Note: the PDK is modified. The flow below ran on IHP SG13G2 with a modified .lib file, in which the cells' delays, pin capacitances and power were randomly rescaled. The results are therefore not those of the original IHP SG13G2. The other PDK files (.lef, .gds, wire RC) are unchanged.

==> src/rtl/math_mac_pkg.sv <==
// Shared types and helpers for the 8x8 dot-product MAC and its Wallace-tree multiplier.
package math_mac_pkg;

    localparam int MAC_OP_W   = 8;
    localparam int MAC_PROD_W = 16;

    typedef struct packed {
        logic [MAC_OP_W-1:0] a;
        logic [MAC_OP_W-1:0] b;
        logic                last;
    } mac_s1_t;

    // Carry word of a 3:2 compressor, already shifted into the next column.
    function automatic logic [MAC_PROD_W-1:0] csa_carry(
        input logic [MAC_PROD_W-1:0] x,
        input logic [MAC_PROD_W-1:0] y,
        input logic [MAC_PROD_W-1:0] z
    );
        return ((x & y) | (x & z) | (y & z)) << 1;
    endfunction

endpackage

==> src/rtl/math_dot_product_mac_8_if.sv <==
// Operand/result handshake bundle of the dot-product MAC; the DUT side uses the slave modport.
interface math_dot_product_mac_8_if #(
    parameter int ACC_WIDTH = 24,
    parameter int CNT_WIDTH = 9
);
    logic                 i_flush;
    logic                 i_valid;
    logic                 o_ready;
    logic [7:0]           i_multiplier;
    logic [7:0]           i_multiplicand;
    logic                 i_last;
    logic                 o_valid;
    logic                 i_ready;
    logic [ACC_WIDTH-1:0] o_result;
    logic [CNT_WIDTH-1:0] o_count;
    logic                 o_overflow;

    modport master (
        output i_flush, i_valid, i_multiplier, i_multiplicand, i_last, i_ready,
        input  o_ready, o_valid, o_result, o_count, o_overflow
    );

    modport slave (
        input  i_flush, i_valid, i_multiplier, i_multiplicand, i_last, i_ready,
        output o_ready, o_valid, o_result, o_count, o_overflow
    );
endinterface

==> src/rtl/math_multiplier_wallace_tree_8.sv <==
// Combinational 8x8 unsigned multiplier: partial products reduced 8->6->4->3->2 with 3:2 compressors.
module math_multiplier_wallace_tree_8
    import math_mac_pkg::*;
(
    input  logic [MAC_OP_W-1:0]   i_multiplier,
    input  logic [MAC_OP_W-1:0]   i_multiplicand,
    output logic [MAC_PROD_W-1:0] ow_product
);
    logic [MAC_OP_W-1:0][MAC_PROD_W-1:0] pp;

    for (genvar i = 0; i < MAC_OP_W; i++) begin : g_pp
        assign pp[i] = {{(MAC_PROD_W-MAC_OP_W){1'b0}}, i_multiplier & {MAC_OP_W{i_multiplicand[i]}}} << i;
    end

    logic [MAC_PROD_W-1:0] s0, c0, s1, c1, s2, c2, s3, c3, s4, c4, s5, c5;

    assign s0 = pp[0] ^ pp[1] ^ pp[2];
    assign c0 = csa_carry(pp[0], pp[1], pp[2]);
    assign s1 = pp[3] ^ pp[4] ^ pp[5];
    assign c1 = csa_carry(pp[3], pp[4], pp[5]);

    assign s2 = s0 ^ c0 ^ s1;
    assign c2 = csa_carry(s0, c0, s1);
    assign s3 = c1 ^ pp[6] ^ pp[7];
    assign c3 = csa_carry(c1, pp[6], pp[7]);

    assign s4 = s2 ^ c2 ^ s3;
    assign c4 = csa_carry(s2, c2, s3);

    assign s5 = s4 ^ c4 ^ c3;
    assign c5 = csa_carry(s4, c4, c3);

    // The product fits in 16 bits, so dropping carries past bit 15 is exact.
    assign ow_product = s5 + c5;
endmodule

==> src/rtl/math_dot_product_mac_8.sv <==
// Streaming 8x8 unsigned dot-product engine: S1 operand register, multiply, S2 accumulate,
// result register held under valid/ready.
module math_dot_product_mac_8
    import math_mac_pkg::*;
#(
    parameter int ACC_WIDTH = 24,
    parameter int CNT_WIDTH = 9
) (
    input  logic                     i_clk,
    input  logic                     i_rst_n,
    math_dot_product_mac_8_if.slave  bus
);
    localparam logic [CNT_WIDTH-1:0] CNT_ONE = 1;

    logic                  rst_done;
    logic                  advance, accept, complete;
    logic                  s1_v;
    mac_s1_t               s1;
    logic [MAC_PROD_W-1:0] prod;
    logic [ACC_WIDTH-1:0]  acc;
    logic [CNT_WIDTH-1:0]  cnt, cnt_n;
    logic                  ovf, ovf_n, cnt_max;
    logic [ACC_WIDTH:0]    sum_n;

    // o_ready stays low until the first edge after reset release.
    always_ff @(posedge i_clk or negedge i_rst_n)
        if (!i_rst_n) rst_done <= 1'b0;
        else          rst_done <= 1'b1;

    assign advance     = !bus.o_valid || bus.i_ready;
    assign bus.o_ready = rst_done && advance && !bus.i_flush;
    assign accept      = bus.i_valid && bus.o_ready;

    math_multiplier_wallace_tree_8 u_mul (
        .i_multiplier   (s1.a),
        .i_multiplicand (s1.b),
        .ow_product     (prod)
    );

    assign sum_n    = {1'b0, acc} + {{(ACC_WIDTH+1-MAC_PROD_W){1'b0}}, prod};
    assign cnt_max  = &cnt;
    assign cnt_n    = cnt_max ? cnt : cnt + CNT_ONE;
    assign ovf_n    = ovf || sum_n[ACC_WIDTH] || cnt_max;
    assign complete = !bus.i_flush && advance && s1_v && s1.last;

    always_ff @(posedge i_clk or negedge i_rst_n) begin
        if (!i_rst_n) begin
            s1_v <= 1'b0;
            s1   <= '0;
            acc  <= '0;
            cnt  <= '0;
            ovf  <= 1'b0;
        end else if (bus.i_flush) begin
            s1_v <= 1'b0;
            acc  <= '0;
            cnt  <= '0;
            ovf  <= 1'b0;
        end else if (advance) begin
            s1_v <= accept;
            if (accept) begin
                s1.a    <= bus.i_multiplier;
                s1.b    <= bus.i_multiplicand;
                s1.last <= bus.i_last;
            end
            if (s1_v) begin
                if (s1.last) begin
                    acc <= '0;
                    cnt <= '0;
                    ovf <= 1'b0;
                end else begin
                    acc <= sum_n[ACC_WIDTH-1:0];
                    cnt <= cnt_n;
                    ovf <= ovf_n;
                end
            end
        end
    end

    // A completing vector on the same edge as a downstream accept keeps o_valid high.
    always_ff @(posedge i_clk or negedge i_rst_n) begin
        if (!i_rst_n) begin
            bus.o_valid    <= 1'b0;
            bus.o_result   <= '0;
            bus.o_count    <= '0;
            bus.o_overflow <= 1'b0;
        end else if (complete) begin
            bus.o_valid    <= 1'b1;
            bus.o_result   <= sum_n[ACC_WIDTH-1:0];
            bus.o_count    <= cnt_n;
            bus.o_overflow <= ovf_n;
        end else if (bus.i_ready) begin
            bus.o_valid    <= 1'b0;
        end
    end
endmodule

==> src/flat_wrapper.sv <==
// flat-port wrapper written by rule: the top's interface ports become plain ports
module math_dot_product_mac_8_flat import math_mac_pkg::*;
#(
    parameter int ACC_WIDTH = 24,
    parameter int CNT_WIDTH = 9
)
  (i_clk, i_rst_n, bus_i_flush, bus_i_valid, bus_i_multiplier, bus_i_multiplicand, bus_i_last, bus_i_ready, bus_o_ready, bus_o_valid, bus_o_result, bus_o_count, bus_o_overflow);
  math_dot_product_mac_8_if #(.ACC_WIDTH(ACC_WIDTH), .CNT_WIDTH(CNT_WIDTH)) bus_i ();
  input  logic i_clk;
  input  logic i_rst_n;
  input wire logic [$bits(bus_i.i_flush)-1:0] bus_i_flush;
  input wire logic [$bits(bus_i.i_valid)-1:0] bus_i_valid;
  input wire logic [$bits(bus_i.i_multiplier)-1:0] bus_i_multiplier;
  input wire logic [$bits(bus_i.i_multiplicand)-1:0] bus_i_multiplicand;
  input wire logic [$bits(bus_i.i_last)-1:0] bus_i_last;
  input wire logic [$bits(bus_i.i_ready)-1:0] bus_i_ready;
  output wire logic [$bits(bus_i.o_ready)-1:0] bus_o_ready;
  output wire logic [$bits(bus_i.o_valid)-1:0] bus_o_valid;
  output wire logic [$bits(bus_i.o_result)-1:0] bus_o_result;
  output wire logic [$bits(bus_i.o_count)-1:0] bus_o_count;
  output wire logic [$bits(bus_i.o_overflow)-1:0] bus_o_overflow;
  assign bus_i.i_flush = bus_i_flush;
  assign bus_i.i_valid = bus_i_valid;
  assign bus_i.i_multiplier = bus_i_multiplier;
  assign bus_i.i_multiplicand = bus_i_multiplicand;
  assign bus_i.i_last = bus_i_last;
  assign bus_i.i_ready = bus_i_ready;
  assign bus_o_ready = bus_i.o_ready;
  assign bus_o_valid = bus_i.o_valid;
  assign bus_o_result = bus_i.o_result;
  assign bus_o_count = bus_i.o_count;
  assign bus_o_overflow = bus_i.o_overflow;
  math_dot_product_mac_8 #(.ACC_WIDTH(ACC_WIDTH), .CNT_WIDTH(CNT_WIDTH)) u_core (.i_clk(i_clk), .i_rst_n(i_rst_n), .bus(bus_i));
endmodule
==> config.mk <==
export PLATFORM = ihp-sg13g2
export DESIGN_NAME = math_dot_product_mac_8_flat
export DESIGN_NICKNAME = d
export VERILOG_FILES = /design/src/rtl/math_mac_pkg.sv /design/src/rtl/math_dot_product_mac_8_if.sv /design/src/rtl/math_multiplier_wallace_tree_8.sv /design/src/rtl/math_dot_product_mac_8.sv /design/src/flat_wrapper.sv
export SDC_FILE = /design/constraint.sdc
export NUM_CORES = 1
export LEC_CHECK = 0
export BUFFER_PORTS_ARGS = -buffer_cell sg13g2_buf_2
export CORE_ASPECT_RATIO = 1.25
export CORE_MARGIN = 20
export CORE_UTILIZATION = 30
export DETAILED_ROUTE_END_ITERATION = 7
export GPL_TIMING_DRIVEN = 0
export LIB_FILES = /design/modified/sg13g2_stdcell_typ_1p20V_25C.lib
export PLACE_DENSITY = 0.5
export SYNTH_ARGS = -nofsm -noshare
export SYNTH_HDL_FRONTEND = slang
export SYNTH_SLANG_ARGS = --single-unit
==> constraint.sdc <==
create_clock -name i_clk -period 2.5 [get_ports i_clk]
set_input_delay 0 -clock i_clk [delete_from_list [all_inputs] [get_ports i_clk]]
set_output_delay 0 -clock i_clk [all_outputs]
set_load 0.01 [all_outputs]
==> ihp-sg13g2_excerpts/config.mk <==
# From ihp-sg13g2/config.mk (excerpt)
# The design's config.mk overrides what is set with ?=.
export DONT_USE_CELLS += \
sg13g2_lgcp_1 \
sg13g2_sighold \
sg13g2_slgcp_1 \
sg13g2_dfrbp_2
export MIN_ROUTING_LAYER    ?= Metal2
export MAX_ROUTING_LAYER    ?= Metal5
==> ihp-sg13g2_excerpts/tech.lef <==
# From ihp-sg13g2/lef/sg13g2_tech.lef (excerpt)
LAYER Metal1
  TYPE ROUTING ;
  DIRECTION HORIZONTAL ;
  PITCH 0.42 ;
  WIDTH 0.16 ;
END Metal1
LAYER Metal2
  TYPE ROUTING ;
  DIRECTION VERTICAL ;
  PITCH 0.48 ;
  WIDTH 0.20 ;
END Metal2
LAYER Metal3
  TYPE ROUTING ;
  DIRECTION HORIZONTAL ;
  PITCH 0.42 ;
  WIDTH 0.20 ;
END Metal3
LAYER Metal4
  TYPE ROUTING ;
  DIRECTION VERTICAL ;
  PITCH 0.48 ;
  WIDTH 0.20 ;
END Metal4
LAYER Metal5
  TYPE ROUTING ;
  DIRECTION HORIZONTAL ;
  PITCH 0.42 ;
  WIDTH 0.20 ;
END Metal5
# From ihp-sg13g2/lef/sg13g2_stdcell.lef (excerpt)
SITE CoreSite
  CLASS CORE ;
  SIZE 0.48 BY 3.78 ;
END CoreSite
==> ihp-sg13g2_excerpts/setRC.tcl <==
# From ihp-sg13g2/setRC.tcl (excerpt)
# Resistance in kohm and capacitance in pF, per um of wire. Final timing uses extracted values instead.
set_layer_rc -layer Metal2 -resistance 2.53519E-03 -capacitance 1.69121E-04
set_layer_rc -layer Metal3 -resistance 1.54329E-03 -capacitance 1.82832E-04
set_layer_rc -layer Metal4 -resistance 6.31424E-04 -capacitance 1.66454E-04
set_layer_rc -layer Metal5 -resistance 6.84051E-04 -capacitance 8.57431E-05
set_wire_rc -signal -resistance 2.07259E-03 -capacitance 1.73072E-04
set_wire_rc -clock -resistance 2.48603E-03 -capacitance 1.44812E-04
==> ihp-sg13g2_excerpts/modified/cells.lib <==
/* Modified .lib (not the original IHP SG13G2 values) */
/* An excerpt, not the whole library; the values are the modified ones that the flow read. Cells:
   for some kinds of gate, the type with the most total area after synthesis of run 1. Some cells of
   the worst setup path after layout of run 1 are included. Delay tables are given for some arcs of
   that path, cut to the rows and columns near its slews and loads. Where several tables fit an
   arc's edges, the slowest sets its delay; tables that set no delay on this path are left out. The
   other tables are samples, cut to their first index points. Everything else is left out. */
/* /design/modified/sg13g2_stdcell_typ_1p20V_25C.lib (modified) */
library (sg13g2_stdcell_typ_1p20V_25C) {
  delay_model : table_lookup;
  capacitive_load_unit (1,pf);
  leakage_power_unit : "1pW";
  time_unit : "1ns";
  voltage_unit : "1V";
  nom_voltage : 1.2;
  power_lut_template (POWER_7x7ds1) {
    variable_1 : input_transition_time;
    variable_2 : total_output_net_capacitance;
  }
  lu_table_template (TIMING_DELAY_7x7ds1) {
    variable_1 : input_net_transition;
    variable_2 : total_output_net_capacitance;
  }
  power_lut_template (passive_POWER_7x1ds1) {
    variable_1 : input_transition_time;
  }
  cell (sg13g2_a21oi_1) {
    area : 9.072;
    cell_leakage_power : 115.622;
    pin (Y) {
      direction : "output";
      function : "!((A1*A2)+B1)";
    }
    pin (A1) {
      direction : "input";
      capacitance : 0.00397837;
    }
    pin (A2) {
      direction : "input";
      capacitance : 0.00402533;
    }
    pin (B1) {
      direction : "input";
      capacitance : 0.00379934;
    }
  }
  cell (sg13g2_a221oi_1) {
    area : 14.5152;
    pin (Y) {
      direction : "output";
      function : "!((A1*A2)+(B1*B2)+C1)";
      timing () {
        related_pin : "B2";
        timing_sense : negative_unate;
        timing_type : combinational;
        when : "(A1 * !A2 * B1 * !C1)";
        cell_rise (TIMING_DELAY_7x7ds1) {
          index_1 ("0.0186, 0.0966");
          index_2 ("0.001, 0.0234");
          values ( \
            "0.0697684, 0.199485", \
            "0.0885736, 0.219434" \
          );
        }
      }
    }
    pin (A1) {
      direction : "input";
      capacitance : 0.00391585;
    }
    pin (A2) {
      direction : "input";
      capacitance : 0.00396326;
    }
    pin (B1) {
      direction : "input";
      capacitance : 0.00386038;
    }
    pin (B2) {
      direction : "input";
      capacitance : 0.00398718;
    }
    pin (C1) {
      direction : "input";
      capacitance : 0.00376979;
    }
  }
  cell (sg13g2_and2_1) {
    area : 9.072;
    cell_leakage_power : 239.441;
    pin (X) {
      direction : "output";
      function : "(A*B)";
    }
    pin (A) {
      direction : "input";
      capacitance : 0.00325448;
    }
    pin (B) {
      direction : "input";
      capacitance : 0.00324623;
    }
  }
  cell (sg13g2_and2_2) {
    area : 10.8864;
    pin (X) {
      direction : "output";
      function : "(A*B)";
      timing () {
        related_pin : "A";
        timing_sense : positive_unate;
        timing_type : combinational;
        cell_rise (TIMING_DELAY_7x7ds1) {
          index_1 ("0.0966, 0.174, 0.3294");
          index_2 ("0.001, 0.0468");
          values ( \
            "0.0864627, 0.14389", \
            "0.105461, 0.164278", \
            "0.133188, 0.194808" \
          );
        }
      }
    }
    pin (A) {
      direction : "input";
      capacitance : 0.00324946;
    }
    pin (B) {
      direction : "input";
      capacitance : 0.00326812;
    }
  }
  cell (sg13g2_buf_1) {
    area : 7.2576;
    cell_leakage_power : 151.134;
    pin (X) {
      direction : "output";
      function : "A";
      timing () {
        related_pin : "A";
        timing_sense : positive_unate;
        timing_type : combinational;
        cell_rise (TIMING_DELAY_7x7ds1) {
          index_1 ("0.0966, 0.174, 0.3294");
          index_2 ("0.001, 0.0234");
          values ( \
            "0.0539333, 0.0969982", \
            "0.0674622, 0.111006", \
            "0.0863902, 0.131758" \
          );
        }
      }
    }
    pin (A) {
      direction : "input";
      capacitance : 0.00210495;
    }
  }
  cell (sg13g2_dfrbpq_1) {
    area : 48.9888;
    cell_leakage_power : 816.826;
    pin (Q) {
      direction : "output";
      function : "IQ";
    }
    pin (CLK) {
      direction : "input";
      capacitance : 0.0034344;
      internal_power () {
        rise_power (passive_POWER_7x1ds1) {
          index_1 ("0.0186, 0.0966, 0.174");
          values ( \
            "0.00894791, 0.00863501, 0.00865639" \
          );
        }
      }
    }
    pin (D) {
      direction : "input";
      capacitance : 0.00176033;
    }
    pin (RESET_B) {
      direction : "input";
      capacitance : 0.00630746;
    }
    ff (IQ,IQN) {
      clear : "RESET_B'";
      clocked_on : "CLK";
      next_state : "D";
    }
  }
  cell (sg13g2_dfrbpq_2) {
    area : 50.8032;
    pin (Q) {
      direction : "output";
      function : "IQ";
      timing () {
        related_pin : "CLK";
        timing_sense : non_unate;
        timing_type : rising_edge;
        cell_fall (TIMING_DELAY_7x7ds1) {
          index_1 ("0.0186, 0.0966, 0.174");
          index_2 ("0.001, 0.0468");
          values ( \
            "0.115089, 0.158127", \
            "0.141017, 0.184005", \
            "0.158485, 0.201469" \
          );
        }
      }
    }
    pin (CLK) {
      direction : "input";
      capacitance : 0.00344603;
    }
    pin (D) {
      direction : "input";
      capacitance : 0.00176487;
    }
    pin (RESET_B) {
      direction : "input";
      capacitance : 0.00636209;
    }
    ff (IQ,IQN) {
      clear : "RESET_B'";
      clocked_on : "CLK";
      next_state : "D";
    }
  }
  cell (sg13g2_inv_1) {
    area : 5.4432;
    cell_leakage_power : 93.2447;
    pin (Y) {
      direction : "output";
      function : "!(A)";
      timing () {
        related_pin : "A";
        timing_sense : negative_unate;
        timing_type : combinational;
        cell_rise (TIMING_DELAY_7x7ds1) {
          index_1 ("0.0186, 0.0966");
          index_2 ("0.001, 0.0234, 0.039");
          values ( \
            "0.0211816, 0.0874438, 0.131981", \
            "0.0410284, 0.1312, 0.177512" \
          );
        }
      }
    }
    pin (A) {
      direction : "input";
      capacitance : 0.00243733;
    }
  }
  cell (sg13g2_mux2_1) {
    area : 18.144;
    cell_leakage_power : 238.949;
    pin (X) {
      direction : "output";
      function : "(!S*A0)+(S*A1)";
      timing () {
        related_pin : "A0";
        timing_sense : positive_unate;
        timing_type : combinational;
        cell_rise (TIMING_DELAY_7x7ds1) {
          index_1 ("0.0186, 0.0966");
          index_2 ("0.001, 0.0234");
          values ( \
            "0.0419918, 0.0795274", \
            "0.0608677, 0.0985802" \
          );
        }
      }
    }
    pin (A0) {
      direction : "input";
      capacitance : 0.00314202;
    }
    pin (A1) {
      direction : "input";
      capacitance : 0.00325961;
    }
    pin (S) {
      direction : "input";
      capacitance : 0.00570685;
    }
  }
  cell (sg13g2_nand2_1) {
    area : 7.2576;
    cell_leakage_power : 116.181;
    pin (Y) {
      direction : "output";
      function : "!(A*B)";
      internal_power () {
        related_pin : "B";
        rise_power (POWER_7x7ds1) {
          index_1 ("0.0186, 0.0966");
          index_2 ("0.001, 0.0234");
          values ( \
            "0.0015537, 0.00167122", \
            "0.00143219, 0.00156279" \
          );
        }
      }
    }
    pin (A) {
      direction : "input";
      capacitance : 0.00288593;
    }
    pin (B) {
      direction : "input";
      capacitance : 0.00297812;
    }
  }
  cell (sg13g2_nand2b_1) {
    area : 9.072;
    pin (Y) {
      direction : "output";
      function : "!(!A_N*B)";
      timing () {
        related_pin : "B";
        timing_sense : negative_unate;
        timing_type : combinational;
        cell_fall (TIMING_DELAY_7x7ds1) {
          index_1 ("0.0186, 0.0966");
          index_2 ("0.001, 0.0234, 0.039");
          values ( \
            "0.0295272, 0.103355, 0.15324", \
            "0.0477119, 0.131013, 0.181621" \
          );
        }
      }
    }
    pin (A_N) {
      direction : "input";
      capacitance : 0.00224218;
    }
    pin (B) {
      direction : "input";
      capacitance : 0.00302537;
    }
  }
  cell (sg13g2_nor2_1) {
    area : 7.2576;
    cell_leakage_power : 157.555;
    pin (Y) {
      direction : "output";
      function : "!(A+B)";
    }
    pin (A) {
      direction : "input";
      capacitance : 0.00304068;
    }
    pin (B) {
      direction : "input";
      capacitance : 0.00291906;
    }
  }
  cell (sg13g2_nor3_2) {
    area : 16.3296;
    pin (Y) {
      direction : "output";
      function : "!(A+B+C)";
      timing () {
        related_pin : "B";
        timing_sense : negative_unate;
        timing_type : combinational;
        cell_fall (TIMING_DELAY_7x7ds1) {
          index_1 ("0.0966, 0.174");
          index_2 ("0.001, 0.0468");
          values ( \
            "0.0429401, 0.101986", \
            "0.0551582, 0.130974" \
          );
        }
      }
    }
    pin (A) {
      direction : "input";
      capacitance : 0.00575969;
    }
    pin (B) {
      direction : "input";
      capacitance : 0.0057518;
    }
    pin (C) {
      direction : "input";
      capacitance : 0.00557185;
    }
  }
  cell (sg13g2_o21ai_1) {
    area : 9.072;
    cell_leakage_power : 179.829;
    pin (Y) {
      direction : "output";
      function : "!((A1+A2)*B1)";
      timing () {
        related_pin : "A1";
        timing_sense : negative_unate;
        timing_type : combinational;
        cell_fall (TIMING_DELAY_7x7ds1) {
          index_1 ("0.0186, 0.0966, 0.174");
          index_2 ("0.001, 0.0234");
          values ( \
            "0.0305862, 0.0933134", \
            "0.0483201, 0.116526", \
            "0.0593248, 0.136157" \
          );
        }
      }
    }
    pin (A1) {
      direction : "input";
      capacitance : 0.00407958;
    }
    pin (A2) {
      direction : "input";
      capacitance : 0.00404213;
    }
    pin (B1) {
      direction : "input";
      capacitance : 0.00388365;
    }
  }
  cell (sg13g2_or2_1) {
    area : 9.072;
    cell_leakage_power : 106.852;
    pin (X) {
      direction : "output";
      function : "(A+B)";
      timing () {
        related_pin : "A";
        timing_sense : positive_unate;
        timing_type : combinational;
        cell_rise (TIMING_DELAY_7x7ds1) {
          index_1 ("0.0186, 0.0966");
          index_2 ("0.001, 0.0234, 0.039");
          values ( \
            "0.030438, 0.0660641, 0.089518", \
            "0.0505064, 0.0864151, 0.109898" \
          );
        }
      }
    }
    pin (A) {
      direction : "input";
      capacitance : 0.00313531;
    }
    pin (B) {
      direction : "input";
      capacitance : 0.00291734;
    }
  }
  cell (sg13g2_tiehi) {
    area : 7.2576;
    cell_leakage_power : 53.4208;
    pin (L_HI) {
      direction : "output";
      function : "1";
    }
  }
  cell (sg13g2_xnor2_1) {
    area : 14.5152;
    cell_leakage_power : 216.191;
    pin (Y) {
      direction : "output";
      function : "!(A^B)";
      internal_power () {
        related_pin : "B";
        rise_power (POWER_7x7ds1) {
          index_1 ("0.0186, 0.0966");
          index_2 ("0.001, 0.0234, 0.039");
          values ( \
            "0.00493189, 0.00491139, 0.0047995", \
            "0.00472283, 0.00482057, 0.00479682" \
          );
        }
      }
    }
    pin (A) {
      direction : "input";
      capacitance : 0.00567801;
    }
    pin (B) {
      direction : "input";
      capacitance : 0.00513919;
    }
  }
  cell (sg13g2_xor2_1) {
    area : 14.5152;
    pin (X) {
      direction : "output";
      function : "(A^B)";
      timing () {
        related_pin : "B";
        timing_sense : positive_unate;
        timing_type : combinational;
        when : "!A";
        cell_rise (TIMING_DELAY_7x7ds1) {
          index_1 ("0.0186, 0.0966, 0.174");
          index_2 ("0.001, 0.0234");
          values ( \
            "0.0741102, 0.201314", \
            "0.105114, 0.234468", \
            "0.126193, 0.255622" \
          );
        }
      }
    }
    pin (A) {
      direction : "input";
      capacitance : 0.00580272;
    }
    pin (B) {
      direction : "input";
      capacitance : 0.00518697;
    }
  }
}
Results with the modified .lib:
After elaboration in Yosys (flattened, before gate mapping)
Cells that the tools add are included.
{"block": "word_totals", "wordCells": 100, "regBits": 88}
{"block": "classes", "addsub": 3, "muxes": 17, "reduce_logical": 17, "n_bitwise": 51}
{"cell": "$mux 24", "count": 4}
{"cell": "$and 8x8->8", "count": 8}
{"cell": "$or 15x15->15", "count": 4}
{"cell": "$and 14x15->15", "count": 3}
{"cell": "$and 15x15->15", "count": 3}
{"cell": "$mux 9", "count": 5}
{"cell": "$or 14x15->15", "count": 2}
{"cell": "$xor 14x15->15", "count": 2}
{"cell": "$and 11x13->13", "count": 2}
{"cell": "$or 13x13->13", "count": 2}
{"cell": "$add 24x16->25", "count": 1}
{"cell": "$add 16x16->16", "count": 1}
{"cell": "$xor 15x16->16", "count": 1}
{"cell": "$xor 16x16->16", "count": 1}
{"cell": "$and 13x15->15", "count": 1}
{"cell": "$and 13x14->14", "count": 1}
{"cell": "$and 14x14->14", "count": 1}
{"cell": "$xor 13x14->14", "count": 1}
{"cell": "$xor 14x14->14", "count": 1}
{"cell": "$and 10x13->13", "count": 1}
{"cell": "$and 12x13->13", "count": 1}
{"cell": "$or 11x13->13", "count": 1}
{"cell": "$or 12x13->13", "count": 1}
{"cell": "$xor 11x13->13", "count": 1}
{"cell": "other kinds (22)", "count": 39}

Longest topological paths before layout
Gate-level depths: netlist of run 1.
{"block": "logic_depth", "ltp_word": 21, "mapped_depth": 27}

Cells and area by module
Synthesis of run 1 repeated with hierarchy kept, for this count alone.
{"block": "hier_totals", "hier_cells": 1049, "hier_area_um2": 13785.0}
{"mod": "math_dot_product_mac_8", "cells_per_inst": 611, "instances": 1, "area_per_inst_um2": 9347.4}
{"mod": "math_multiplier_wallace_tree_8", "cells_per_inst": 438, "instances": 1, "area_per_inst_um2": 4437.6}

Least setup slack after synthesis of run 1
OpenSTA, ideal clock, no wires.
{"block": "synth_path", "kind": "register -> register", "start": "register u_core.s1[11] (netlist bit)", "end": "register, netlist name u_core.bus.o_result[22]", "t_required_ns": 2.419, "setup_slack_ns": 0.054, "setup_ns": 0.081, "path_stages_with_launch": 24, "synth_period_minus_slack_ns": 2.446, "path_buffers": 4, "t_arrival_ns": 2.365, "path_cell_list": "dfrbpq_1 -> buf_4 -> nand2_1 -> xor2_1 -> xor2_1 -> xnor2_1 -> xnor2_1 -> xnor2_1 -> xnor2_1 -> a221oi_1 -> o21ai_1 -> a221oi_1 -> o21ai_1 -> a21o_1 -> a21oi_2 -> nand4_1 -> a221oi_1 -> o21ai_1 -> buf_4 -> a21oi_2 -> buf_8 -> buf_16 -> nand4_1 -> nand3_1"}
{"block": "synth_between", "elab_chain_cells": 15, "elab_cells_between_ends": 52, "classes_between": "2 x add/sub; 50 x bitwise"}
{"item": "start: declaration", "line": "math_dot_product_mac_8.sv:18", "text": "mac_s1_t s1;"}
{"item": "$and 8x8->8", "line": "math_multiplier_wallace_tree_8.sv:12", "text": "assign pp[i] = {{(MAC_PROD_W-MAC_OP_W){1'b0}}, i_multiplier & {MAC_OP_W{i_multiplicand[i]}}} << i;"}
{"item": "$and 8x9->9 / $and 8x10->10 (equally long branches)", "line": "math_mac_pkg.sv:19", "text": "return ((x & y) | (x & z) | (y & z)) << 1;"}
{"item": "$or 9x10->10", "line": "math_mac_pkg.sv:19"}
{"item": "$or 10x10->10", "line": "math_mac_pkg.sv:19"}
{"item": "$and 10x11->11", "line": "math_mac_pkg.sv:19"}
{"item": "$or 11x13->13", "line": "math_mac_pkg.sv:19"}
{"item": "$or 13x13->13", "line": "math_mac_pkg.sv:19"}
{"item": "$and 13x14->14", "line": "math_mac_pkg.sv:19"}
{"item": "$or 14x15->15", "line": "math_mac_pkg.sv:19"}
{"item": "$or 15x15->15", "line": "math_mac_pkg.sv:19"}
{"item": "$and 15x15->15", "line": "math_mac_pkg.sv:19"}
{"item": "$or 15x15->15 (2 in a row)", "line": "math_mac_pkg.sv:19"}
{"item": "$add 16x16->16 *", "line": "math_multiplier_wallace_tree_8.sv:34", "text": "assign ow_product = s5 + c5;"}
{"item": "$add 24x16->25 *", "line": "math_dot_product_mac_8.sv:40", "text": "assign sum_n = {1'b0, acc} + {{(ACC_WIDTH+1-MAC_PROD_W){1'b0}}, prod};"}
Every way passes the cells marked *; elsewhere a longest branch is shown, timed or not.
A chain may end at the register's enable or synchronous reset.

Worst setup path after layout of run 1
{"block": "layout_path", "start": "register u_core.s1[10] (netlist bit)", "end": "register u_core.acc[18]"}
{"block": "layout_between", "elab_chain_cells": 19, "elab_cells_between_ends": 56, "classes_between": "2 x add/sub; 4 x mux; 50 x bitwise"}
{"item": "$and 8x8->8", "line": "math_multiplier_wallace_tree_8.sv:12"}
{"item": "$and 8x9->9 / $and 8x10->10 (equally long branches)", "line": "math_mac_pkg.sv:19"}
{"item": "$or 9x10->10", "line": "math_mac_pkg.sv:19"}
{"item": "$or 10x10->10", "line": "math_mac_pkg.sv:19"}
{"item": "$and 10x11->11", "line": "math_mac_pkg.sv:19"}
{"item": "$or 11x13->13", "line": "math_mac_pkg.sv:19"}
{"item": "$or 13x13->13", "line": "math_mac_pkg.sv:19"}
{"item": "$and 13x14->14", "line": "math_mac_pkg.sv:19"}
{"item": "(+2 left out)"}
{"item": "$and 15x15->15", "line": "math_mac_pkg.sv:19"}
{"item": "$or 15x15->15 (2 in a row)", "line": "math_mac_pkg.sv:19"}
{"item": "$add 16x16->16 *", "line": "math_multiplier_wallace_tree_8.sv:34"}
{"item": "$add 24x16->25 *", "line": "math_dot_product_mac_8.sv:40"}
{"item": "$mux 24 *", "line": "math_dot_product_mac_8.sv:66", "text": "if (s1.last) begin"}
{"item": "$mux 24 *", "line": "math_dot_product_mac_8.sv:65", "text": "if (s1_v) begin"}
{"item": "$mux 24 *", "line": "math_dot_product_mac_8.sv:58", "text": "end else if (advance) begin"}
{"item": "$mux 24 *", "line": "math_dot_product_mac_8.sv:53", "text": "end else if (bus.i_flush) begin"}
{"item": "end signal: assignment", "line": "math_dot_product_mac_8.sv:71", "text": "acc <= sum_n[ACC_WIDTH-1:0];"}
{"item": "end: declaration", "line": "math_dot_product_mac_8.sv:20", "text": "logic [ACC_WIDTH-1:0] acc;"}
Every way passes the cells marked *; elsewhere a longest branch is shown, timed or not. The select of a mux whose other input is x is not followed.

Use of the excerpt's cells after synthesis of run 1
{"cell_type": "dfrbpq_1", "count": 88, "area_um2": 4311.0}
{"cell_type": "nand2_1", "count": 165, "area_um2": 1197.5}
{"cell_type": "xnor2_1", "count": 78, "area_um2": 1132.2}
{"cell_type": "o21ai_1", "count": 123, "area_um2": 1115.9}
{"cell_type": "a21oi_1", "count": 69, "area_um2": 626.0}
{"cell_type": "buf_1", "count": 74, "area_um2": 537.1}
{"cell_type": "xor2_1", "count": 35, "area_um2": 508.0}
{"cell_type": "mux2_1", "count": 26, "area_um2": 471.7}
{"cell_type": "nor2_1", "count": 52, "area_um2": 377.4}
{"cell_type": "a221oi_1", "count": 20, "area_um2": 290.3}
{"cell_type": "and2_1", "count": 29, "area_um2": 263.1}
{"cell_type": "inv_1", "count": 44, "area_um2": 239.5}
{"cell_type": "nand2b_1", "count": 26, "area_um2": 235.9}
{"cell_type": "or2_1", "count": 10, "area_um2": 90.7}
{"cell_type": "nor3_2", "count": 2, "area_um2": 32.7}
{"cell_type": "tiehi", "count": 1, "area_um2": 7.3}
{"cell_type": "types not in the excerpt (20)", "count": 267, "area_um2": 3005.2}
{"cell_type": "all cells", "count": 1109, "area_um2": 14441.3}

Worst setup path after layout of run 1, arc by arc
With extracted wires. A load is pins plus wire; the timer also models wire resistance, so a delay can differ from the table's value at that load.
{"block": "layout_path_start", "kind": "register -> register", "launch_clock_arrival_ns": 0.1764}
{"cell_type": "dfrbpq_2", "pins": "CLK->Q", "edge_in_out": "rise->fall", "wire_delay_in_ns": 0.0000, "input_slew_ns": 0.0177, "output_load_pF": 0.0188, "cell_delay_ns": 0.1314}
{"cell_type": "buf_8", "pins": "A->X", "edge_in_out": "fall->fall", "wire_delay_in_ns": 0.0002, "input_slew_ns": 0.0286, "output_load_pF": 0.0261, "cell_delay_ns": 0.0498}
{"cell_type": "buf_16", "pins": "A->X", "edge_in_out": "fall->fall", "wire_delay_in_ns": 0.0002, "input_slew_ns": 0.0163, "output_load_pF": 0.0460, "cell_delay_ns": 0.0454}
{"cell_type": "buf_16", "pins": "A->X", "edge_in_out": "fall->fall", "wire_delay_in_ns": 0.0008, "input_slew_ns": 0.0156, "output_load_pF": 0.0202, "cell_delay_ns": 0.0423}
{"cell_type": "buf_16", "pins": "A->X", "edge_in_out": "fall->fall", "wire_delay_in_ns": 0.0002, "input_slew_ns": 0.0128, "output_load_pF": 0.0186, "cell_delay_ns": 0.0412}
{"cell_type": "a22oi_1", "pins": "B1->Y", "edge_in_out": "fall->rise", "wire_delay_in_ns": 0.0003, "input_slew_ns": 0.0125, "output_load_pF": 0.0155, "cell_delay_ns": 0.0908}
{"cell_type": "buf_1", "pins": "A->X", "edge_in_out": "rise->rise", "wire_delay_in_ns": 0.0004, "input_slew_ns": 0.1048, "output_load_pF": 0.0085, "cell_delay_ns": 0.0698}
{"cell_type": "o21ai_1", "pins": "A2->Y", "edge_in_out": "rise->fall", "wire_delay_in_ns": 0.0001, "input_slew_ns": 0.0297, "output_load_pF": 0.0089, "cell_delay_ns": 0.0504}
{"cell_type": "a221oi_1", "pins": "B2->Y", "edge_in_out": "fall->rise", "wire_delay_in_ns": 0.0001, "input_slew_ns": 0.0496, "output_load_pF": 0.0060, "cell_delay_ns": 0.1066}
{"cell_type": "xor2_1", "pins": "B->X", "edge_in_out": "rise->rise", "wire_delay_in_ns": 0.0000, "input_slew_ns": 0.0924, "output_load_pF": 0.0094, "cell_delay_ns": 0.1520}
{"cell_type": "and2_2", "pins": "A->X", "edge_in_out": "rise->rise", "wire_delay_in_ns": 0.0001, "input_slew_ns": 0.1120, "output_load_pF": 0.0084, "cell_delay_ns": 0.0995}
{"cell_type": "o21ai_1", "pins": "A1->Y", "edge_in_out": "rise->fall", "wire_delay_in_ns": 0.0001, "input_slew_ns": 0.0278, "output_load_pF": 0.0180, "cell_delay_ns": 0.0808}
{"cell_type": "(+11 left out)"}
{"cell_type": "buf_2", "pins": "A->X", "edge_in_out": "fall->fall", "wire_delay_in_ns": 0.0000, "input_slew_ns": 0.0419, "output_load_pF": 0.0188, "cell_delay_ns": 0.0622}
{"cell_type": "a221oi_1", "pins": "A2->Y", "edge_in_out": "fall->rise", "wire_delay_in_ns": 0.0003, "input_slew_ns": 0.0267, "output_load_pF": 0.0084, "cell_delay_ns": 0.1217}
{"cell_type": "nor3_2", "pins": "B->Y", "edge_in_out": "rise->fall", "wire_delay_in_ns": 0.0001, "input_slew_ns": 0.1089, "output_load_pF": 0.0110, "cell_delay_ns": 0.0584}
{"cell_type": "a22oi_1", "pins": "A2->Y", "edge_in_out": "fall->rise", "wire_delay_in_ns": 0.0001, "input_slew_ns": 0.0364, "output_load_pF": 0.0086, "cell_delay_ns": 0.0734}
{"cell_type": "a21oi_2", "pins": "A2->Y", "edge_in_out": "rise->fall", "wire_delay_in_ns": 0.0000, "input_slew_ns": 0.0732, "output_load_pF": 0.0086, "cell_delay_ns": 0.0504}
{"cell_type": "buf_8", "pins": "A->X", "edge_in_out": "fall->fall", "wire_delay_in_ns": 0.0001, "input_slew_ns": 0.0365, "output_load_pF": 0.0399, "cell_delay_ns": 0.0547}
{"cell_type": "buf_16", "pins": "A->X", "edge_in_out": "fall->fall", "wire_delay_in_ns": 0.0022, "input_slew_ns": 0.0199, "output_load_pF": 0.0520, "cell_delay_ns": 0.0472}
{"cell_type": "buf_16", "pins": "A->X", "edge_in_out": "fall->fall", "wire_delay_in_ns": 0.0008, "input_slew_ns": 0.0164, "output_load_pF": 0.0323, "cell_delay_ns": 0.0438}
{"cell_type": "buf_16", "pins": "A->X", "edge_in_out": "fall->fall", "wire_delay_in_ns": 0.0007, "input_slew_ns": 0.0142, "output_load_pF": 0.0429, "cell_delay_ns": 0.0444}
{"cell_type": "buf_1", "pins": "A->X", "edge_in_out": "fall->fall", "wire_delay_in_ns": 0.0006, "input_slew_ns": 0.0153, "output_load_pF": 0.0066, "cell_delay_ns": 0.0423}
{"cell_type": "a22oi_1", "pins": "B2->Y", "edge_in_out": "fall->rise", "wire_delay_in_ns": 0.0001, "input_slew_ns": 0.0193, "output_load_pF": 0.0073, "cell_delay_ns": 0.0562}
{"cell_type": "nand2b_1", "pins": "B->Y", "edge_in_out": "rise->fall", "wire_delay_in_ns": 0.0001, "input_slew_ns": 0.0647, "output_load_pF": 0.0036, "cell_delay_ns": 0.0495}
{"block": "layout_capture", "t_arrival_ns": 2.6504, "t_required_ns": 2.5990, "setup_slack_ns": -0.0514}

Results with the modified .lib:
==> impl_table.tex, run 1 <==
\begin{tabular}{lr}
\hline
Metric & Value \\
\hline
\multicolumn{2}{l}{\textbf{Routing}} \\
Detailed-route wire length & about 38000 um \\
Total number of vias & approximately 9000 \\
Via density & just over 6 \\
Violation count after the first detailed-route iteration & $\sim$470 \\
Metal3 WL & $\sim$15000 um \\
Drt first pass iters & 5 \\
Final ANT Viol Nets & 0 \\
Wire length on Metal4 & 2097 um \\
Drc violations & 0 \\
Metal2 layer wirelength in the final routing & approximately 20000 um \\
Average wire per cell in the routed design & about 25 um \\
\multicolumn{2}{l}{\textbf{Global routing}} \\
Wire length of the first global-routing pass & between 50000 and 60000 um \\
Largest net degree at the start of global routing & 17 \\
Overflow left after global routing & 0 \\
Overall global routing resource usage & 0.07088 \\
Number of global-route vias before repair & around 8500 \\
Number of antenna violations at the first check in global routing & 0 \\
\multicolumn{2}{l}{\textbf{Flow run}} \\
Number of max-capacitance violations reported & 0 \\
\multicolumn{2}{l}{\textbf{Cells and area}} \\
Total area of sequential cells & around 4300 sq um \\
Count of antenna diodes in the layout & 0 \\
Final-layout fill cell count & around 3000 \\
Number of nets in the layout & 1505 \\
Area of the multi-input gates & roughly 9200 sq um \\
Fraction of layout cells with a size suffix above 1 & 0.1914 \\
Final Instance Area & $\sim$19000 sq um \\
Area overhead of the layout relative to synthesis & 32.46\% \\
\multicolumn{2}{l}{\textbf{Clock tree}} \\
Clk root buf & sg13g2\_buf\_8 \\
Clock tree from TritonCTS & done \\
\# clock sinks & 88 \\
Maximum root-to-sink buffer count & 2 \\
Source-to-sink clock delay at the later pin of the worst-skew pair & roughly 0.18 ns \\
Clock slew seen by the registers of the worst setup and hold paths & roughly 0.020 ns \\
CTS Buf Count & 17 \\
Number of levels the H-tree was split into & 4 \\
\multicolumn{2}{l}{\textbf{Worst setup path}} \\
Required arrival time at the worst endpoint & 2.60 ns \\
WS Path Type & reg2reg \\
Cell repeated most along the worst path & sg13g2\_buf\_16 \\
Startpoint kind of the worst setup timing path & flip-flop \\
Library cell contributing the largest single delay on the critical path & sg13g2\_nor4\_2 \\
Maximum fanout along the worst path & 7 \\
Endpoint kind of the worst setup timing path & flip-flop \\
Largest stage delay on the critical path & $\sim$0.16 ns \\
Kind of cell with the highest combined delay on the critical path & compound AO/OA/AOI/OAI gates \\
Internal reg-to-reg setup slack & -0.05 ns \\
Critical path arrival & 2.65 ns \\
Buffers and inverters on the worst path & 15 \\
\multicolumn{2}{l}{\textbf{Timing}} \\
Ratio of final minimum period to clock period & 1.021 \\
Timing-limited maximum frequency & 391.9 MHz \\
Post-route clock skew & about 0.011 ns \\
Worst slew pin tran & $\sim$0.35 ns \\
Setup WS post-layout & -0.05141 ns \\
Final Max Tran Viols & 0 \\
Worst slew slack as a fraction of its limit & 0.8623 \\
Number of max-fanout violations in the final report & 1 \\
Final hold vios & 0 \\
Period minus WS final & 2.551 ns \\
Final setup fails & 14 \\
Setup TNS & -0.4097 ns \\
Hold WS & 0.1031 ns \\
RSZ-0062 raised after global routing & yes \\
\multicolumn{2}{l}{\textbf{Synthesis}} \\
Synth cell types & 36 \\
Nets in the synthesized netlist & roughly 1100 \\
Sequential element share of the synthesized area & 0.2985 \\
Number of warnings issued by yosys & 1 \\
Area share of the largest cell type after synthesis & 0.2985 \\
Flip-flop cell with the highest count after synthesis & sg13g2\_dfrbpq\_1 \\
Mean area per synthesized cell & 13.02 sq um \\
Cell count after synthesis & around 1100 \\
Largest area contributor in the netlist & sg13g2\_dfrbpq\_1 \\
Cell types with the largest area share after synthesis & sg13g2\_dfrbpq\_1, sg13g2\_nand2\_1, sg13g2\_xnor2\_1 \\
Netlist area before placement & 14440 sq um \\
Register bit total from synthesis & 88 \\
\multicolumn{2}{l}{\textbf{Die}} \\
Well Taps & 0 \\
Die Height & roughly 290 um \\
Overall die area & just under 70000 sq um \\
Starting density of the core & 0.3048 \\
Total number of placement rows & 64 \\
Width of the chip & $\sim$240 um \\
Placeable core area & between 40000 and 50000 sq um \\
\# IOs & a little under 60 \\
\multicolumn{2}{l}{\textbf{Status}} \\
Status & finished, violations left \\
Failing checks & fanout limit, setup timing \\
\multicolumn{2}{l}{\textbf{Placement}} \\
Pre-CTS worst setup slack & -0.8991 ns \\
Detailed placer's ending HPWL & roughly 28000 um \\
Buffers on Ports & 57 \\
Final weighted congestion in routability-driven placement & between 0.4 and 0.5 \\
Placement-stage cell area & 15510 sq um \\
\multicolumn{2}{l}{\textbf{Power}} \\
Peak supply drop & between 10 and 15 mV \\
Reported leakage power & roughly 1900 nW \\
Power density over cell area & between 500 and 600 nW/um\^{}2 \\
Power Total & a little under 10 mW \\
\multicolumn{2}{l}{\textbf{Worst hold path}} \\
Type of the worst min-delay path & in2async \\
\hline
\end{tabular}
[synth_stat cells, drive strengths merged, types with 15 or more instances]
cell	count
nor2	53
dfrbpq	88
a21oi	74
nand3	39
xor2	35
inv	44
nand2	169
o21ai	123
a22oi	34
nand2b	26
and2	29
nor3	43
nand4	28
nor2b	15
a21o	37
mux2	26
a221oi	20
xnor2	78
buf	98
[through the flow]
step,util,std cells
4_1_cts,0.3840,1421
6_report,0.4038,1489
3_3_place_gp,0.3158,1166
5_1_grt,0.4038,1489
2_1_floorplan,-,1109
3_5_place_dp,0.3274,1242
[kinds of logic after synthesis]
| group | after synthesis | share of synthesized area |
|---|---|---|
| AND/OR/NAND/NOR | 451 | 0.2730 |
| AO/OA/AOI/OAI | 288 | 0.2038 |
| buffers and inverters | 142 | 0.07790 |
| XOR/XNOR | 113 | 0.1136 |
| flip-flops | 88 | 0.2985 |
| multiplexers | 26 | 0.03267 |
| other | 1 | 0.0005026 |
[registers in the layout, summed over array words and instances (netlist names), 9 cells and up]
name and cells:
u_core.acc 24, u_core.bus.o_result 24, u_core.s1 17, u_core.bus.o_count 9, u_core.cnt 9
[cell type report]
cell class | count | share of cell area
tie cells | 1 | 0.0003794
flip-flops and latches | 88 | 0.2260
clock buffers | 25 | 0.04524
multi-input cells | 878 | 0.4834
inverters | 44 | 0.01290
repair buffers | 362 | 0.1814
plain buffers | 91 | 0.05065
[repair_timing]
item | in CTS | in global routing
setup buffers | 137 | 76
resized for setup | 105 | 67
setup endpoints to repair | 30 | 28
endpoints found under the hold margin | 19 | 0
hold buffers | 21 | 0
pin swaps | 88 | 83
[cells in the final DEF, fill, tap and decap left out, types with 9 or more instances in the layout]
| cell type | synthesis | routed |
|---|---|---|
| sg13g2_a21oi_2 | 5 | 13 |
| sg13g2_nand2_2 | 4 | 24 |
| sg13g2_dlygate4sd3_1 | 0 | 21 |
| sg13g2_xnor2_1 | 78 | 78 |
| sg13g2_mux2_1 | 26 | 25 |
| sg13g2_a21oi_1 | 69 | 61 |
| sg13g2_nor2_1 | 52 | 42 |
| sg13g2_or2_1 | 10 | 9 |
| sg13g2_o21ai_1 | 123 | 123 |
| sg13g2_a221oi_1 | 20 | 20 |
| sg13g2_and2_1 | 29 | 24 |
| sg13g2_nand2b_1 | 26 | 26 |
| sg13g2_a21o_1 | 37 | 35 |
| sg13g2_nor2b_1 | 15 | 15 |
| sg13g2_xor2_1 | 35 | 35 |
| sg13g2_a22oi_1 | 34 | 34 |
| sg13g2_inv_1 | 44 | 42 |
| sg13g2_buf_8 | 5 | 19 |
| sg13g2_buf_4 | 4 | 24 |
| sg13g2_nor3_1 | 41 | 35 |
| sg13g2_buf_16 | 1 | 24 |
| sg13g2_buf_1 | 74 | 254 |
| sg13g2_buf_2 | 14 | 136 |
| sg13g2_nor2_2 | 1 | 11 |
| sg13g2_nand3_1 | 39 | 39 |
| sg13g2_nand2_1 | 165 | 145 |
| sg13g2_dfrbpq_1 | 88 | 81 |
| sg13g2_nand4_1 | 28 | 28 |
[power by group]
group / switching, mW / internal, mW
sequential: 0.0931 / 1.84
combinational: 4.25 / 2.40
clock: 0.522 / 0.586
total: 4.87 / 4.82
[per-layer routing]
metal | GRT usage | share of wire | up-vias
Metal1 | - | - | 4650
Metal2 | 0.1811 | 0.53 | 4064
Metal3 | 0.1069 | 0.41 | 327
Metal4 | 0.003416 | 0.056 | 0
Metal5 | 0 | 0 | -
[final timing paths]
| kind | startpoint | endpoint | cells after the start |
|---|---|---|---|
| max in group asynchronous | i_rst_n | u_core.bus.o_valid | 4 |
| min reg2reg | u_core.bus.o_count[7] | u_core.bus.o_count[7] | 2 |
| max reg2reg | u_core.s1[10] | u_core.acc[18] | 34 |
| min in group i_clk | bus_i_multiplicand[7] | u_core.s1[8] | 3 |
| max | u_core.s1[10] | u_core.acc[18] | 34 |
| min | i_rst_n | u_core.s1[7] | 2 |
No activity file was read; power rests on OpenSTA's default activity.
==> inputs of run 2 (changes only) <==
- GPL_TIMING_DRIVEN: 0 -> 1
- PLACE_DENSITY: 0.5 -> unset
Results with the modified .lib:
==> impl_table.tex, run 2 (synthesis gave the netlist of run 1 again) <==
\begin{tabular}{lr}
\hline
Metric & Value \\
\hline
\multicolumn{2}{l}{\textbf{Clock tree}} \\
Number of levels the H-tree was split into & 4 (unchanged) \\
Maximum root-to-sink buffer count & 2 (unchanged) \\
\# clock sinks & 88 (unchanged) \\
Clk root buf & sg13g2\_buf\_8 \\
Source-to-sink clock delay at the later pin of the worst-skew pair & 0.19 ns (about the same) \\
CTS Buf Count & 17 (unchanged) \\
Clock slew seen by the registers of the worst setup and hold paths & 0.02 ns (about the same) \\
Clock tree from TritonCTS & done \\
\multicolumn{2}{l}{\textbf{Timing}} \\
RSZ-0062 raised after global routing & yes \\
Post-route clock skew & 0.01575 ns (+0.004407 ns) \\
Worst slew slack as a fraction of its limit & 0.8641 (+0.001802) \\
Period minus WS final & 2.438 ns (-0.1139 ns) \\
Final Max Tran Viols & 0 (unchanged) \\
Final setup fails & 0 (-14) \\
Setup WS post-layout & 0.06244 ns (+0.1139 ns) \\
Worst slew pin tran & 0.3408 ns (-0.004519 ns) \\
Hold WS & 0.1561 ns (+0.05296 ns) \\
Setup TNS & 0 ns (+0.4097 ns) \\
Final hold vios & 0 (unchanged) \\
Number of max-fanout violations in the final report & 1 (unchanged) \\
Ratio of final minimum period to clock period & 0.9750 (-0.04554) \\
Timing-limited maximum frequency & 410.2 MHz (+4.7\%) \\
\multicolumn{2}{l}{\textbf{Worst setup path}} \\
Worst Reg-to-Reg Cells & 26 (-24\%) \\
Critical path arrival & 2.54 ns (-0.11 ns) \\
Worst reg2reg endpoint & u\_core.acc[20] \\
Internal reg-to-reg setup slack & 0.06 ns (+0.11 ns) \\
Startpoint kind of the worst setup timing path & flip-flop \\
Required arrival time at the worst endpoint & 2.60 ns (about the same) \\
Library cell contributing the largest single delay on the critical path & sg13g2\_a221oi\_1 \\
Crit Reg-Reg Startpoint & u\_core.s1[1] \\
Largest stage delay on the critical path & 0.15 ns (about the same) \\
Cell repeated most along the worst path & sg13g2\_o21ai\_1 \\
Maximum fanout along the worst path & 7 (unchanged) \\
WS Path Type & reg2reg \\
Endpoint kind of the worst setup timing path & flip-flop \\
\multicolumn{2}{l}{\textbf{Worst hold path}} \\
Type of the worst min-delay path & in2reg \\
Worst Hold Path Cells & 3 \\
Worst hold start & bus\_i\_multiplier[4] \\
Hold EP & u\_core.s1[13] \\
\multicolumn{2}{l}{\textbf{Power}} \\
Part of the total power dissipated in combinational logic & 0.662 (-0.024) \\
Switching component of the power & 4.605 mW (-5.4\%) \\
Sw Share & 0.5065 (+0.004109) \\
Power density over cell area & 516.5 nW/um\^{}2 (+2.0\%) \\
Register share of total power & 0.218 (+0.019) \\
Internal power & 4.485 mW (-7.0\%) \\
Clock power frac & 0.120 (+0.006) \\
Power Total & 9.091 mW (-6.2\%) \\
Reported leakage power & 1909 nW (+2.8\%) \\
Peak supply drop & 15.54 mV (+33\%) \\
\multicolumn{2}{l}{\textbf{Routing}} \\
Average wire per cell in the routed design & 21.72 um (-14\%) \\
Final ANT Viol Nets & 0 (unchanged) \\
Via density & 6.006 (-1.1\%) \\
Detailed-route wire length & 29890 um (-20\%) \\
Drc violations & 0 (unchanged) \\
Drt first pass iters & 5 (unchanged) \\
Total number of vias & 8264 (-8.6\%) \\
Violation count after the first detailed-route iteration & 410 (-14\%) \\
\multicolumn{2}{l}{\textbf{Global routing}} \\
Overall global routing resource usage & 0.05682 (-0.01406) \\
Overflow left after global routing & 0 (unchanged) \\
Global-route layer with the greatest usage & Metal2 \\
Global routing usage on Metal3 & 0.08832 (-0.01857) \\
Largest net degree at the start of global routing & 17 (unchanged) \\
Number of global-route vias before repair & 7782 (-8.4\%) \\
Wire length of the first global-routing pass & 46300 um (-17\%) \\
Metal4 usage & 0 (-0.003416) \\
Metal2 demand-to-capacity share in global routing & 0.1446 (-0.03649) \\
Number of antenna violations at the first check in global routing & 0 (unchanged) \\
\multicolumn{2}{l}{\textbf{Status}} \\
Status & finished, violations left \\
Failing checks & fanout limit \\
\multicolumn{2}{l}{\textbf{Die}} \\
Well Taps & 0 (unchanged) \\
Placeable core area & 47380 sq um (unchanged) \\
Width of the chip & 236.3 um (unchanged) \\
Starting density of the core & 0.3048 (unchanged) \\
\# IOs & 58 (unchanged) \\
Total number of placement rows & 64 (unchanged) \\
Die Height & 285.3 um (unchanged) \\
Overall die area & 67400 sq um (unchanged) \\
\multicolumn{2}{l}{\textbf{Placement}} \\
Detailed placer's ending HPWL & 23490 um (-15\%) \\
Pre-CTS worst setup slack & -0.03842 ns (+0.8607 ns) \\
Buffers on Ports & 57 (unchanged) \\
Final weighted congestion in routability-driven placement & 0.4952 (+4.5\%) \\
\multicolumn{2}{l}{\textbf{Cells and area}} \\
Number of nets in the layout & 1392 (-7.5\%) \\
Leading cell type in the layout, fill and taps excluded & sg13g2\_buf\_1 \\
Area overhead of the layout relative to synthesis & 21.88\% \\
Fraction of layout cells with a size suffix above 1 & 0.1468 (-0.04460) \\
Count of antenna diodes in the layout & 0 (unchanged) \\
Highest-count cells in the layout ignoring fill and taps & sg13g2\_buf\_1, sg13g2\_nand2\_1, sg13g2\_o21ai\_1 \\
Largest registers & u\_core.acc (24), u\_core.bus.o\_result (24), u\_core.s1 (17) \\
\multicolumn{2}{l}{\textbf{Flow run}} \\
Number of max-capacitance violations reported & 0 (unchanged) \\
\hline
\end{tabular}
==> run 2: cell types whose count changed in the layout (fill, tap and decap cells not counted), moves of 7 or more <==
cell and change:
sg13g2_buf_16 -8, sg13g2_a21oi_1 +7, sg13g2_nand2_2 -12, sg13g2_buf_8 -11, sg13g2_buf_2 -24, sg13g2_a21oi_2 -7, sg13g2_nand2_1 +12, sg13g2_buf_4 -11
sg13g2_buf_1 -60
==> run 2: how the worst max path moves through the flow <==
stage,start,end,slack [ns]
2_1_floorplan,u_core.s1[11],u_core.bus.o_result[22],0.05
3_3_place_gp,u_core.s1[12],u_core.acc[20],0.002
3_5_place_dp,u_core.s1[1],u_core.bus.o_result[15],-0.04
4_1_cts,u_core.s1[4],u_core.acc[20],0.0007
5_1_grt,u_core.s1[11],u_core.acc[15],-0.1
6_report,u_core.s1[1],u_core.acc[20],0.06
==> run 2: critical path: cells and delay by family (launching register included) <==
kind                      cells  cell delay [ns]
AOI/OAI and AO/OA            12             1.07
DFF                           1             0.14
buffers and inverters         7             0.48
and+or+nand+nor               5             0.47
xor gates and xnor gates      2             0.22
==> run 2: layer usage <==
| metal | vias to the layer above | routed length [um] |
|---|---|---|
| Metal1 | 4409 | - |
| Metal2 | 3679 | 16340 |
| Metal3 | 174 | 12560 |
| Metal4 | 2 | 984 |
| Metal5 | - | 3 |
==> run 2: area by class of cell <==
type	instances	area [sq um]
Fill cell	3091	29770
Multi-Input combinational cell	878	9146
Sequential cell	88	4320
Timing Repair Buffer	340	3021
Clock buffer	25	865.5
Inverter	44	243.1
Tie cell	1	7.258
==> run 2: through the flow <==
stage | utilization | cells | cell area, sq um
after CTS | 0.3550 | 1311 | 16820
after detailed placement | 0.3287 | 1263 | 15570
after global routing | 0.3716 | 1376 | 17600
final | 0.3716 | 1376 | 17600
after global placement | 0.3287 | 1263 | 15570
after floorplan | - | 1109 | 14440
==> run 2: what timing repair did <==
item / CTS / global route
endpoints found under the hold margin: 22 / 2
setup endpoints to repair: 12 / 28
hold buffers: 21 / 1
pin swaps: 4 / 75
resized for setup: 2 / 72
setup buffers: 2 / 65
==> run 2: power groups by stage <==
stage          registers, mW  clock network, mW  logic (mW)
2_1_floorplan           1.93                  0        3.96
3_3_place_gp            1.98                  0        5.30
3_5_place_dp            1.98                  0        5.41
4_1_cts                 1.98               1.12        5.50
5_1_grt                 2.00               1.17        6.70
6_report                1.98               1.09        6.02
